$ cat config.mk
export PLATFORM = asap7
export DESIGN_NAME = envelope_pwm
export DESIGN_NICKNAME = d
export VERILOG_FILES = /design/src/rtl/envelope_pkg.sv /design/src/rtl/envelope_gen.sv /design/src/rtl/envelope_pwm.sv
export SDC_FILE = /design/constraint.sdc
export NUM_CORES = 1
export LEC_CHECK = 0
export BUFFER_PORTS_ARGS = -buffer_cell BUFx3_ASAP7_75t_R
export CAP_MARGIN = 5
export CORE_UTILIZATION = 25
export CORNER = TC
export CTS_BUF_LIST = BUFx16f_ASAP7_75t_R
export CTS_CLUSTER_DIAMETER = 5
export DETAILED_ROUTE_END_ITERATION = 10
export HOLD_SLACK_MARGIN = 3.0
export PLACE_DENSITY = 0.38
export SKIP_CTS_REPAIR_TIMING = 1
export SLEW_MARGIN = 10
export SYNTH_ARGS = -nofsm -noshare
export SYNTH_HDL_FRONTEND = slang
export SYNTH_SLANG_ARGS = --single-unit
export TNS_END_PERCENT = 5
$ cat constraint.sdc
# times in ps, capacitances in fF
create_clock -name clk -period 3030 [get_ports clk]
set_clock_uncertainty 20 [all_clocks]
set_input_delay 151.5 -clock clk [delete_from_list [all_inputs] [get_ports clk]]
set_output_delay 151.5 -clock clk [all_outputs]
set_load 0.5 [all_outputs]
$ cat src/rtl/envelope_pkg.sv
// rtl/envelope_pkg.sv - shared constants, state encoding and duty scaler for envelope_pwm
package envelope_pkg;

    localparam int MIDSCALE = 511;
    localparam int ENV_MAX  = 255;
    localparam int PWM_BITS = 10;

    typedef enum logic [1:0] {
        IDLE    = 2'd0,
        ATTACK  = 2'd1,
        SUSTAIN = 2'd2,
        RELEASE = 2'd3
    } env_state_t;

    // Centre the sample on midscale, scale by env/256 (floor), re-centre and clamp.
    function automatic logic [PWM_BITS-1:0] scale_duty(input logic [PWM_BITS-1:0] sample,
                                                       input logic [7:0] env);
        logic signed [10:0] s;
        logic signed [19:0] s_w;
        logic signed [19:0] e_w;
        logic signed [19:0] p;
        logic signed [19:0] d;
        s   = $signed({1'b0, sample}) - 11'sd511;
        s_w = 20'(s);
        e_w = $signed(20'(env));
        p   = s_w * e_w;
        d   = (p >>> 8) + 20'sd511;
        if (d < 20'sd0) begin
            scale_duty = '0;
        end else if (d > 20'sd1023) begin
            scale_duty = '1;
        end else begin
            scale_duty = d[PWM_BITS-1:0];
        end
    endfunction

endpackage

$ cat src/rtl/envelope_gen.sv
// rtl/envelope_gen.sv - key synchroniser, tick divider and attack/sustain/release envelope
module envelope_gen
    import envelope_pkg::*;
#(
    parameter int TICK_DIV     = 1200,
    parameter int ATTACK_STEP  = 8,
    parameter int RELEASE_STEP = 2
) (
    input  logic       clk,
    input  logic       rst_n,
    input  logic       key_on,
    output logic [7:0] env,
    output logic       busy
);

    localparam int TW = (TICK_DIV > 1) ? $clog2(TICK_DIV) : 1;

    logic          key_m;
    logic          key_s;
    logic [TW-1:0] tick_cnt;
    logic          tick;
    env_state_t    state;
    env_state_t    state_n;
    logic [7:0]    env_n;
    logic [8:0]    up;

    assign tick = (tick_cnt == TW'(TICK_DIV - 1));
    assign up   = {1'b0, env} + 9'(ATTACK_STEP);
    assign busy = (state != IDLE);

    always_ff @(posedge clk or negedge rst_n) begin
        if (!rst_n) begin
            key_m    <= 1'b0;
            key_s    <= 1'b0;
            tick_cnt <= '0;
            state    <= IDLE;
            env      <= '0;
        end else begin
            key_m    <= key_on;
            key_s    <= key_m;
            tick_cnt <= tick ? '0 : tick_cnt + 1'b1;
            state    <= state_n;
            env      <= env_n;
        end
    end

    // Key transitions are checked before tick so a gate change always skips that level step.
    always_comb begin
        state_n = state;
        env_n   = env;
        case (state)
            IDLE: begin
                env_n = '0;
                if (key_s) state_n = ATTACK;
            end
            ATTACK: begin
                if (!key_s) begin
                    state_n = RELEASE;
                end else if (env == 8'(ENV_MAX)) begin
                    state_n = SUSTAIN;
                end else if (tick) begin
                    if (up >= 9'(ENV_MAX)) begin
                        env_n   = 8'(ENV_MAX);
                        state_n = SUSTAIN;
                    end else begin
                        env_n = up[7:0];
                    end
                end
            end
            SUSTAIN: begin
                env_n = 8'(ENV_MAX);
                if (!key_s) state_n = RELEASE;
            end
            RELEASE: begin
                if (key_s) begin
                    state_n = ATTACK;
                end else if (env == 8'd0) begin
                    state_n = IDLE;
                end else if (tick) begin
                    if (env <= 8'(RELEASE_STEP)) begin
                        env_n   = '0;
                        state_n = IDLE;
                    end else begin
                        env_n = env - 8'(RELEASE_STEP);
                    end
                end
            end
            default: begin
                state_n = IDLE;
                env_n   = '0;
            end
        endcase
    end

endmodule

$ cat src/rtl/envelope_pwm.sv
// rtl/envelope_pwm.sv - envelope-scaled 1-bit PWM output stage
module envelope_pwm
    import envelope_pkg::*;
#(
    parameter int TICK_DIV     = 1200,
    parameter int ATTACK_STEP  = 8,
    parameter int RELEASE_STEP = 2
) (
    input  logic                clk,
    input  logic                rst_n,
    input  logic [PWM_BITS-1:0] sample_in,
    input  logic                key_on,
    output logic                pwm_out,
    output logic [7:0]          env_level,
    output logic                busy,
    output logic                sample_strobe
);

    logic [PWM_BITS-1:0] cnt;
    logic [PWM_BITS-1:0] duty_q;

    envelope_gen #(
        .TICK_DIV    (TICK_DIV),
        .ATTACK_STEP (ATTACK_STEP),
        .RELEASE_STEP(RELEASE_STEP)
    ) u_gen (
        .clk   (clk),
        .rst_n (rst_n),
        .key_on(key_on),
        .env   (env_level),
        .busy  (busy)
    );

    // Capture on the last count so the new duty covers a whole period from cnt==0.
    assign sample_strobe = (cnt == '1);

    always_ff @(posedge clk or negedge rst_n) begin
        if (!rst_n) begin
            cnt     <= '0;
            duty_q  <= PWM_BITS'(MIDSCALE);
            pwm_out <= 1'b0;
        end else begin
            cnt     <= cnt + 1'b1;
            pwm_out <= (cnt < duty_q);
            if (sample_strobe) begin
                duty_q <= scale_duty(sample_in, env_level);
            end
        end
    end

endmodule

==> metrics.md, run 1 <==
| Metric | Value |
|---|---|
| Initial Util | `25.2%` |
| Max-cap viol count | `0` |
| HP Class | `reg2reg` |
| Routed wire length | `2030 µm` |
| CTS root buf | `BUFx16f` |
| Fin Setup TNS | `0 ps` |
| Top Ports | `24` |
| Ant diodes | `0` |
| Worst-Skew Late Latency | `43 ps` |
| Dominant synthesized flop cell | `DFFASRHQNx1` |
| Sink Count | `44` |
| WP data required | `3044 ps` |
| Mean Syn Cell Area | `~0.12 µm²` |
| Proportion of layout cells with a drive suffix above 1 | `29.9%` |
| Hold Fails Final Rpt | `0` |
| Slew margin rel. | `32.2%` |
| Slew Limit Fails | `0` |
| Measured slew at the worst slew-check pin | `217 ps` |
| RSZ-0062 raised after global routing | `no` |
| Crit end category | `flip-flop` |
| # DRC | `0` |
| Final setup fails | `0` |
| Critical path's largest stage delay | `135 ps` |
| Reg-to-Reg Start | `u_gen.env[0]` |
| Global route overflow | `0` |
| Register area share after synthesis | `18.0%` |
| Count of state elements after synthesis | `44` |
| Synthesis-to-layout area growth | `7.56%` |
| Worst path slowest cell | `FAx1` |
| Worst EP arrival | `approximately 1200 ps` |
| Post-synth ARST share | `100%` |
| Routed vias | `6,324` |
| Inst Count DP | `around 950` |
| Critical path fanouts, max | `19` |
| Die height | `21.3 µm` |
| Compound-Gate Fraction of Synth Area | `between 20% and 30%` |
| Fin nets | `876` |
| Largest family of logic cells by synthesized area | `simple AND/OR/NAND/NOR gates` |
| Die W | `21.3 µm` |
| H-tree Lvls | `2` |
| Run status | `complete, no violations` |
| CP cell instances | `BUFx3, AND5x1, XNOR2x2, NOR2x1, FAx1, INVx1, FAx1, INVx1, OA21x2, FAx1, INVx1, AO21x1, AO21x1, AO211x2, OA211x2, AO221x1, AO221x1, OR5x1, OR4x1, OR3x1, AO32x1, AO221x1` |
| HPWL after DPL | `1620 µm` |
| Xor and xnor area share after synthesis | `12.6%` |
| Min Tclk post-route | `about 1100 ps` |
| HP Start | `u_gen.key_m` |
| Post-place setup slack | `1835 ps` |
| Clock-pin slew on the worst setup and hold paths | `between 10 and 15 ps` |
| Simple logic cell fraction of the synthesized area | `24.2%` |
| First-pass GRT wire length | `3230 µm` |
| Final Non-Filler Cells | `about 950` |
| Setup ws final | `1882 ps` |
| Hold slack | `30.9 ps` |
| Synthesized area | `about 93 µm²` |
| FP Rows | `71` |
| Setup crit start kind | `input port` |
| Buffers on Ports | `23` |
| Antenna Nets Post-Route | `0` |
| Final Wtd Congestion | `0.533` |
| Adder-cell share of the synthesized area | `14.1%` |
| All-Layer GR Usage | `about 5.6%` |
| WL per Instance | `2.13 µm` |
| DR vias/cell | `about 6.6` |
| Crit share post-route | `37.9%` |
| Synth warnings | `1` |
| Core Area | `between 300 and 400 µm²` |
| CTS Buffer Depth | `2` |
| Synth Instances | `769` |
| Buf/Inv on CP | `4` |
| Worst Setup SP | `sample_in[1]` |
| Die area | `452 µm²` |
| Initial drt markers | `167` |
| TritonCTS Buffers | `5` |
| Vias in the first global route | `5,985` |
| WS Path Type | `in2reg` |
| CTS tree | `built` |
| Unique masters post-synth | `46` |
| Crit path max-delay family | `compound AO/OA/AOI/OAI gates` |
| DR pass1 iterations | `4` |
| Pin count of the biggest net entering global routing | `45` |
| Fmax | `roughly 0.87 GHz` |
## cell type report
cell class                      count  area [µm²]
Clock buffer                        5        1.60
Clock inverter                      2       0.146
Fill cell                        1732         269
Inverter                          137        6.17
Multi-Input combinational cell    551        66.7
Sequential cell                    44        16.7
Tap cell                          142        4.14
Tie cell                           44        1.92
Timing Repair Buffer               27        2.36
## cells by family (layout without fill, tap and decap cells)
logic type                 Yosys count  in the layout
AOI/OAI and AO/OA                  164            164
xor gates and xnor gates            73             73
adders and majority gates           70             70
buffers and inverters              173            171
DFF                                 44             44
other                                1             44
and+or+nand+nor                    244            244
## flip-flops by register name, indices dropped and copies added (netlist names)
register        cells
u_gen.tick_cnt     11
cnt                10
duty_q             10
u_gen.env           8
u_gen.state         2
pwm_out             1
u_gen.key_m         1
u_gen.key_s         1
## cells in the final DEF (no fill, tap or decap), types with 2 or more instances in the layout
master       synthesis  layout
OR5x1                2       2
NOR2x1              67      67
BUFx16f              0       5
NOR3x1               5       5
AOI22x1              5       5
OR3x1               35      35
AO21x1              42      42
OA31x2               4       4
AND5x1               2       2
OA21x2              26      26
XNOR2x2             46      46
OAI21x1             17      17
DFFASRHQNx1         44      44
AO32x1               9       9
BUFx3                3      27
INVx3                2       4
AND2x2              26      26
XOR2x2              27      27
FAx1                53      53
MAJx2               17      17
AND4x1               4       4
OR2x2               29      29
OAI22x1              3       3
AO211x2              4       4
TIEHIx1              1      44
AO221x1             14      14
AND3x1              25      25
NAND2x1             33      33
OR4x1               12      12
INVx1              132     132
AO22x1               2       2
AOI211x1             5       5
AOI21x1             12      12
OA211x2             18      18
## path summary, 6_finish.rpt
check,endpoint,slack [ps],cells after the start
worst min register to register,u_gen.key_s,31,1
min in group asynchronous,cnt[1],111,1
worst min-delay path,u_gen.key_s,31,1
worst max-delay path,duty_q[0],1882,22
max in group asynchronous,duty_q[8],2804,1
worst max register to register,duty_q[0],1978,19
## metrics by stage
stage / instance area (µm²) / utilization [%]
finish: 99.7 / 27.1
global route: 99.7 / 27.1
CTS: 99.7 / 27.1
detailed placement: 98.0 / 26.6
global placement: 98.0 / 26.6
floorplan: 94.6 / -
## synth_stat cells, types with 2 or more instances
cell / count / share of area [%]
NOR2x1: 67 / 6.3
AND5x1: 2 / 0.25
AOI21x1: 12 / 1.5
OR2x2: 29 / 2.7
AO21x1: 42 / 4.0
INVx1: 132 / 6.2
FAx1: 53 / 12
AO22x1: 2 / 0.28
XOR2x2: 27 / 4.7
DFFASRHQNx1: 44 / 18
OAI21x1: 17 / 2.1
NOR3x1: 5 / 0.86
AO211x2: 4 / 1.0
OR3x1: 35 / 3.3
AOI211x1: 5 / 0.94
AND2x2: 26 / 2.5
BUFx6f: 5 / 0.79
AND3x1: 25 / 2.4
BUFx3: 3 / 0.28
AO221x1: 14 / 2.2
NAND2x1: 33 / 3.1
OAI22x1: 3 / 0.47
INVx3: 2 / 0.16
XNOR2x2: 46 / 8.0
OR5x1: 2 / 0.25
AND4x1: 4 / 0.44
MAJx2: 17 / 2.4
OA211x2: 18 / 2.3
BUFx4f: 2 / 0.25
OR4x1: 12 / 1.3
BUFx2: 26 / 2.0
AOI22x1: 5 / 0.79
AO32x1: 9 / 1.1
OA21x2: 26 / 2.9
OA31x2: 4 / 0.94
## per-layer routing
metal | part of all wire [%] | GRT usage, % | wire, µm
M7 | 0 | 0 | 0
M6 | 0 | 0 | 0
M5 | 1.0 | 0.793 | 21
M4 | 3.8 | 1.27 | 77
M3 | 50 | 11.1 | 1010
M2 | 45 | 13.7 | 922
Power of run 1 is left out: the tool's default activity adds up to more than one toggle a clock period on the data nets, which glitch-free logic cannot reach.
==> run 2: changes to the inputs <==
clock period = 1120 ps   (was 3030 ps; I/O delays follow)
==> metrics.md, run 2 (synthesized netlist as in run 1, its figures left out) <==
| Metric | Value |
|---|---|
| Run status | `complete, no violations` |
| Commonest non-fill, non-tap cell in the layout | `INVx1` |
| Final Wtd Congestion | `0.534 (+0.21%)` |
| Routed wire length | `2060 µm (+1.4%)` |
| Routed vias | `6,362 (+0.60%)` |
| Slew margin rel. | `33.3% (+1.2 points)` |
| Top Ports | `24 (unchanged)` |
| Fin nets | `883 (+0.80%)` |
| Hold Fails Final Rpt | `0 (unchanged)` |
| Slew Limit Fails | `0 (unchanged)` |
| Ant diodes | `0 (unchanged)` |
| Clock-pin slew on the worst setup and hold paths | `11 ps (-2 ps)` |
| Seq. cell area | `16.7 µm² (unchanged)` |
| Worst EP arrival | `1017 ps (-145 ps)` |
| Setup crit start kind | `input port` |
| Fmax | `between 0.9 and 1 GHz` |
| CTS tree | `built` |
| Largest register FFs | `11 (unchanged)` |
| CTS Buffer Depth | `2 (unchanged)` |
| Worst-Skew Late Latency | `43 ps (about the same)` |
| Most flops, register | `u_gen.tick_cnt` |
| Proportion of layout cells with a drive suffix above 1 | `30.5% (+0.60 points)` |
| Crit end category | `flip-flop` |
| WL per Instance | `2.14 µm (+0.64%)` |
| Antenna Nets Post-Route | `0 (unchanged)` |
| Initial drt markers | `227 (+36%)` |
| DR pass1 iterations | `3 (-1)` |
| # DRC | `0 (unchanged)` |
| All-Layer GR Usage | `5.71% (+0.15 points)` |
| Multi-input combinational cell area | `66.7 µm² (unchanged)` |
| Global route overflow | `0 (unchanged)` |
| Inst Count DP | `951 (+0.63%)` |
| Max-cap viol count | `0 (unchanged)` |
| Measured slew at the worst slew-check pin | `213 ps (-3.75 ps)` |
| CTS root buf | `BUFx16f` |
| First-pass GRT wire length | `3310 µm (+2.4%)` |
| RSZ-0062 raised after global routing | `no` |
| Core Area | `369 µm² (unchanged)` |
| WP data required | `1134 ps (-1910 ps)` |
| FP Rows | `71 (unchanged)` |
| DR vias/cell | `6.63 (-0.13%)` |
| Most frequent cells in the layout | `INVx1 (132), NOR2x1 (67), FAx1 (53), XNOR2x2 (46)` |
| Final setup fails | `0 (unchanged)` |
| TritonCTS Buffers | `5 (unchanged)` |
| Sink Count | `44 (unchanged)` |
| HP Class | `in2async` |
| Die height | `21.3 µm (unchanged)` |
| Crit share post-route | `89.5%` |
| Initial Util | `25.2% (unchanged)` |
| Regs by FF count | `u_gen.tick_cnt x11, cnt x10, duty_q x10` |
| Hold slack | `10.6 ps (-20.3 ps)` |
| Buffers on Ports | `23 (unchanged)` |
| Die W | `21.3 µm (unchanged)` |
| Final Non-Filler Cells | `959 (+0.74%)` |
| WS Path Type | `in2reg` |
| Fill count | `1,782 (+2.9%)` |
| Fin Setup TNS | `0 ps (unchanged)` |
| H-tree Lvls | `2 (unchanged)` |
| Vias in the first global route | `6,002 (+0.28%)` |
| Pin count of the biggest net entering global routing | `45 (unchanged)` |
| R2R setup slack | `160 ps (-1818 ps)` |
| Critical path fanouts, max | `16 (-3)` |
| HPWL after DPL | `1660 µm (+3.0%)` |
| Min Tclk post-route | `roughly 1000 ps` |
| Die area | `452 µm² (unchanged)` |
| Synthesis-to-layout area growth | `8.27%` |
[run 2: cell types whose count changed in the layout (fill, tap and decap cells not counted), sizes merged]
cell and change:
BUF +7
[run 2: critical path, stage by stage]
cell and delay, ps:
BUFx3 30, AND5x1 55, AND3x1 36, XNOR2x2 56, NOR2x1 22, FAx1 42
INVx1 17, FAx1 42, INVx1 20, FAx1 39, INVx1 17, FAx1 101
XNOR2x2 47, OR2x2 21, AO31x2 25, AO22x1 26, OAI21x1 29, AO221x1 42
AO221x1 41, OR5x1 65, OR4x1 54, OR3x1 36, AO32x1 49, AO221x1 37
[run 2: cell type report]
cell class / instances / share of cell area [%]
Timing Repair Buffer: 34 / 3.01
Inverter: 137 / 6.14
Multi-Input combinational cell: 551 / 66.4
Sequential cell: 44 / 16.6
Clock inverter: 2 / 0.145
Tap cell: 142 / 4.12
Tie cell: 44 / 1.92
Clock buffer: 5 / 1.60
[run 2: layer usage]
metal	routed length [µm]	global-route usage (%)	vias to the layer above
M1	-	-	2463
M5	18	0.722	0
M3	1020	11.5	154
M2	939	14.3	3732
M7	0	0	-
M6	0	0	0
M4	76	1.14	13
[run 2: final timing paths]
path / start / endpoint / cells past startpoint
min in group clk: key_on / u_gen.key_m / 2
setup / recovery: sample_in[0] / duty_q[0] / 24
max in group asynchronous: rst_n / duty_q[8] / 1
hold / removal: rst_n / cnt[1] / 1
hold reg to reg: u_gen.key_m / u_gen.key_s / 1
setup reg to reg: u_gen.env[3] / duty_q[0] / 20
[run 2: metrics by stage]
step / instance area, µm² / utilization [%] / worst slack, ps
6_report: 100 / 27.2 / 117
5_1_grt: 100 / 27.2 / 72.6
4_1_cts: 100 / 27.2 / 111
3_5_place_dp: 98.6 / 26.7 / 66.3
3_3_place_gp: 98.6 / 26.7 / 71.8
2_1_floorplan: 94.6 / - / 112
Power of run 2 is left out for the same reason.
==> run 3: changes to the inputs <==
MAX_ROUTING_LAYER = M5   (was unset)
==> metrics.md, run 3 (synthesized netlist as in run 1, its figures left out) <==
| Metric | Value |
|---|---|
| RSZ-0062 raised after global routing | `no` |
| Die W | `21.3 µm (unchanged)` |
| Area post-placement | `98.6 µm² (unchanged)` |
| Run status | `complete, no violations` |
| Min Tclk post-route | `1002 ps (-0.615 ps)` |
| CP most frequent cell | `FAx1` |
| Final Wtd Congestion | `0.588 (+10%)` |
| Buffers on Ports | `23 (unchanged)` |
| Most flops, register | `u_gen.tick_cnt` |
| Initial Util | `25.2% (unchanged)` |
| DR vias/cell | `6.62 (-0.20%)` |
| Crit end category | `flip-flop` |
| Routed wire length | `2070 µm (+0.58%)` |
| Clock-pin slew on the worst setup and hold paths | `12 ps (about the same)` |
| FP Rows | `71 (unchanged)` |
| All-Layer GR Usage | `7.38% (+1.7 points)` |
| Synthesis-to-layout area growth | `8.30% (about the same)` |
| HPWL after DPL | `1660 µm (-0.21%)` |
| Fmax | `0.998 GHz (about the same)` |
| Proportion of layout cells with a drive suffix above 1 | `30.4% (-0.037 points)` |
| Routed vias | `6,356 (-0.094%)` |
| WL per Instance | `2.15 µm (+0.48%)` |
| DR pass1 iterations | `4 (+1)` |
| Top Ports | `24 (unchanged)` |
| CTS Buffer Depth | `2 (unchanged)` |
| Die height | `21.3 µm (unchanged)` |
| Ant diodes | `0 (unchanged)` |
| Pin count of the biggest net entering global routing | `45 (unchanged)` |
| Initial drt markers | `164 (-28%)` |
| Setup crit start kind | `input port` |
| Commonest non-fill, non-tap cell in the layout | `INVx1` |
| CTS tree | `built` |
| Measured slew at the worst slew-check pin | `214 ps (+0.852 ps)` |
| Die area | `452 µm² (unchanged)` |
| Regs by FF count | `u_gen.tick_cnt x11, cnt x10, duty_q x10` |
| Post-Route Utilization | `27.2% (about the same)` |
| H-tree Lvls | `2 (unchanged)` |
| Slew Limit Fails | `0 (unchanged)` |
| Critical path fanouts, max | `16 (unchanged)` |
| CP cell instances | `BUFx3, AND5x1, AND3x1, XNOR2x2, NOR2x1, FAx1, INVx1, FAx1, INVx1, FAx1, INVx1, FAx1, XNOR2x2, OR2x2, AO31x2, AO22x1, OAI21x1, AO221x1, AO221x1, OR5x1, OR4x1, OR3x1, AO32x1, AO221x1` |
| Core Area | `369 µm² (unchanged)` |
| Worst-Skew Late Latency | `43 ps (about the same)` |
| Worst path slowest cell | `FAx1` |
| Hold Fails Final Rpt | `0 (unchanged)` |
| Crit share post-route | `89.5% (about the same)` |
| Slew margin rel. | `33.1% (-0.27 points)` |
| Fin Setup TNS | `0 ps (unchanged)` |
| Vias in the first global route | `6,002 (unchanged)` |
| WP data required | `1134 ps (about the same)` |
| Fin nets | `883 (unchanged)` |
| Final setup fails | `0 (unchanged)` |
| Largest register FFs | `11 (unchanged)` |
| First-pass GRT wire length | `3270 µm (-1.1%)` |
| Design area | `100 µm² (about the same)` |
| Max-cap viol count | `0 (unchanged)` |
| CTS root buf | `BUFx16f` |
| Sink Count | `44 (unchanged)` |
| # DRC | `0 (unchanged)` |
| HP Class | `in2reg` |
| Worst EP arrival | `1016 ps (about the same)` |
| Global route overflow | `0 (unchanged)` |
| TritonCTS Buffers | `5 (unchanged)` |
| Critical path's largest stage delay | `100 ps (about the same)` |
| Antenna Nets Post-Route | `0 (unchanged)` |
| WS Path Type | `in2reg` |
| Most frequent cells in the layout | `INVx1 (133), NOR2x1 (67), FAx1 (53), XNOR2x2 (46)` |
[run 3: cell count changes in the layout (fill, tap and decap cells not counted)]
cell	change
INVx3	-1
INVx2	+1
INVx1	+1
[run 3: stage by stage]
| stage | cells | worst slack (ps) | hold WS [ps] |
|---|---|---|---|
| 3_5_place_dp | 951 | 65.8 | 27.6 |
| 3_3_place_gp | 951 | 71.7 | 27.3 |
| 5_1_grt | 960 | 72.3 | 9.05 |
| 4_1_cts | 959 | 111 | -8.91 |
| 2_1_floorplan | 812 | 112 | 9.33 |
| 6_report | 960 | 118 | 11.3 |
[run 3: final cells by class]
type / count / area, µm²
well taps: 142 / 4.14
tie cells: 44 / 1.92
fillers: 1778 / 268
repair buffers: 34 / 3.02
flip-flops and latches: 44 / 16.7
clock buffers: 5 / 1.60
clock inverters: 3 / 0.175
inverters: 137 / 6.17
multi-input cells: 551 / 66.7
[run 3: routing by layer]
| layer | up-vias | wire length, µm | part of all wire (%) | track usage [%] |
|---|---|---|---|---|
| M1 | 2464 | - | - | - |
| M7 | - | 0 | 0 | - |
| M6 | 0 | 0 | 0 | - |
| M4 | 13 | 82 | 4.0 | 1.16 |
| M3 | 171 | 1020 | 50 | 11.5 |
| M2 | 3708 | 942 | 46 | 14.1 |
| M5 | 0 | 18 | 0.87 | 0.677 |
[run 3: worst max-delay path: cells and delay by family]
kind                     cells  cell delay, ps
buffers and inverters        4              84
XOR/XNOR                     2             104
adder cells (fa/ha/maj)      4             224
AND/OR/NAND/NOR              7             289
AO/OA/AOI/OAI                7             250
[run 3: worst paths after layout]
path,slack [ps],cells after the start,start,end
min,11,2,key_on,u_gen.key_m
max in group asynchronous,993,1,rst_n,duty_q[5]
min in group asynchronous,15,1,rst_n,cnt[1]
max reg2reg,155,20,u_gen.env[3],duty_q[7]
max,118,24,sample_in[0],duty_q[7]
min reg2reg,28,1,u_gen.key_m,u_gen.key_s
Power of run 3 is left out for the same reason.
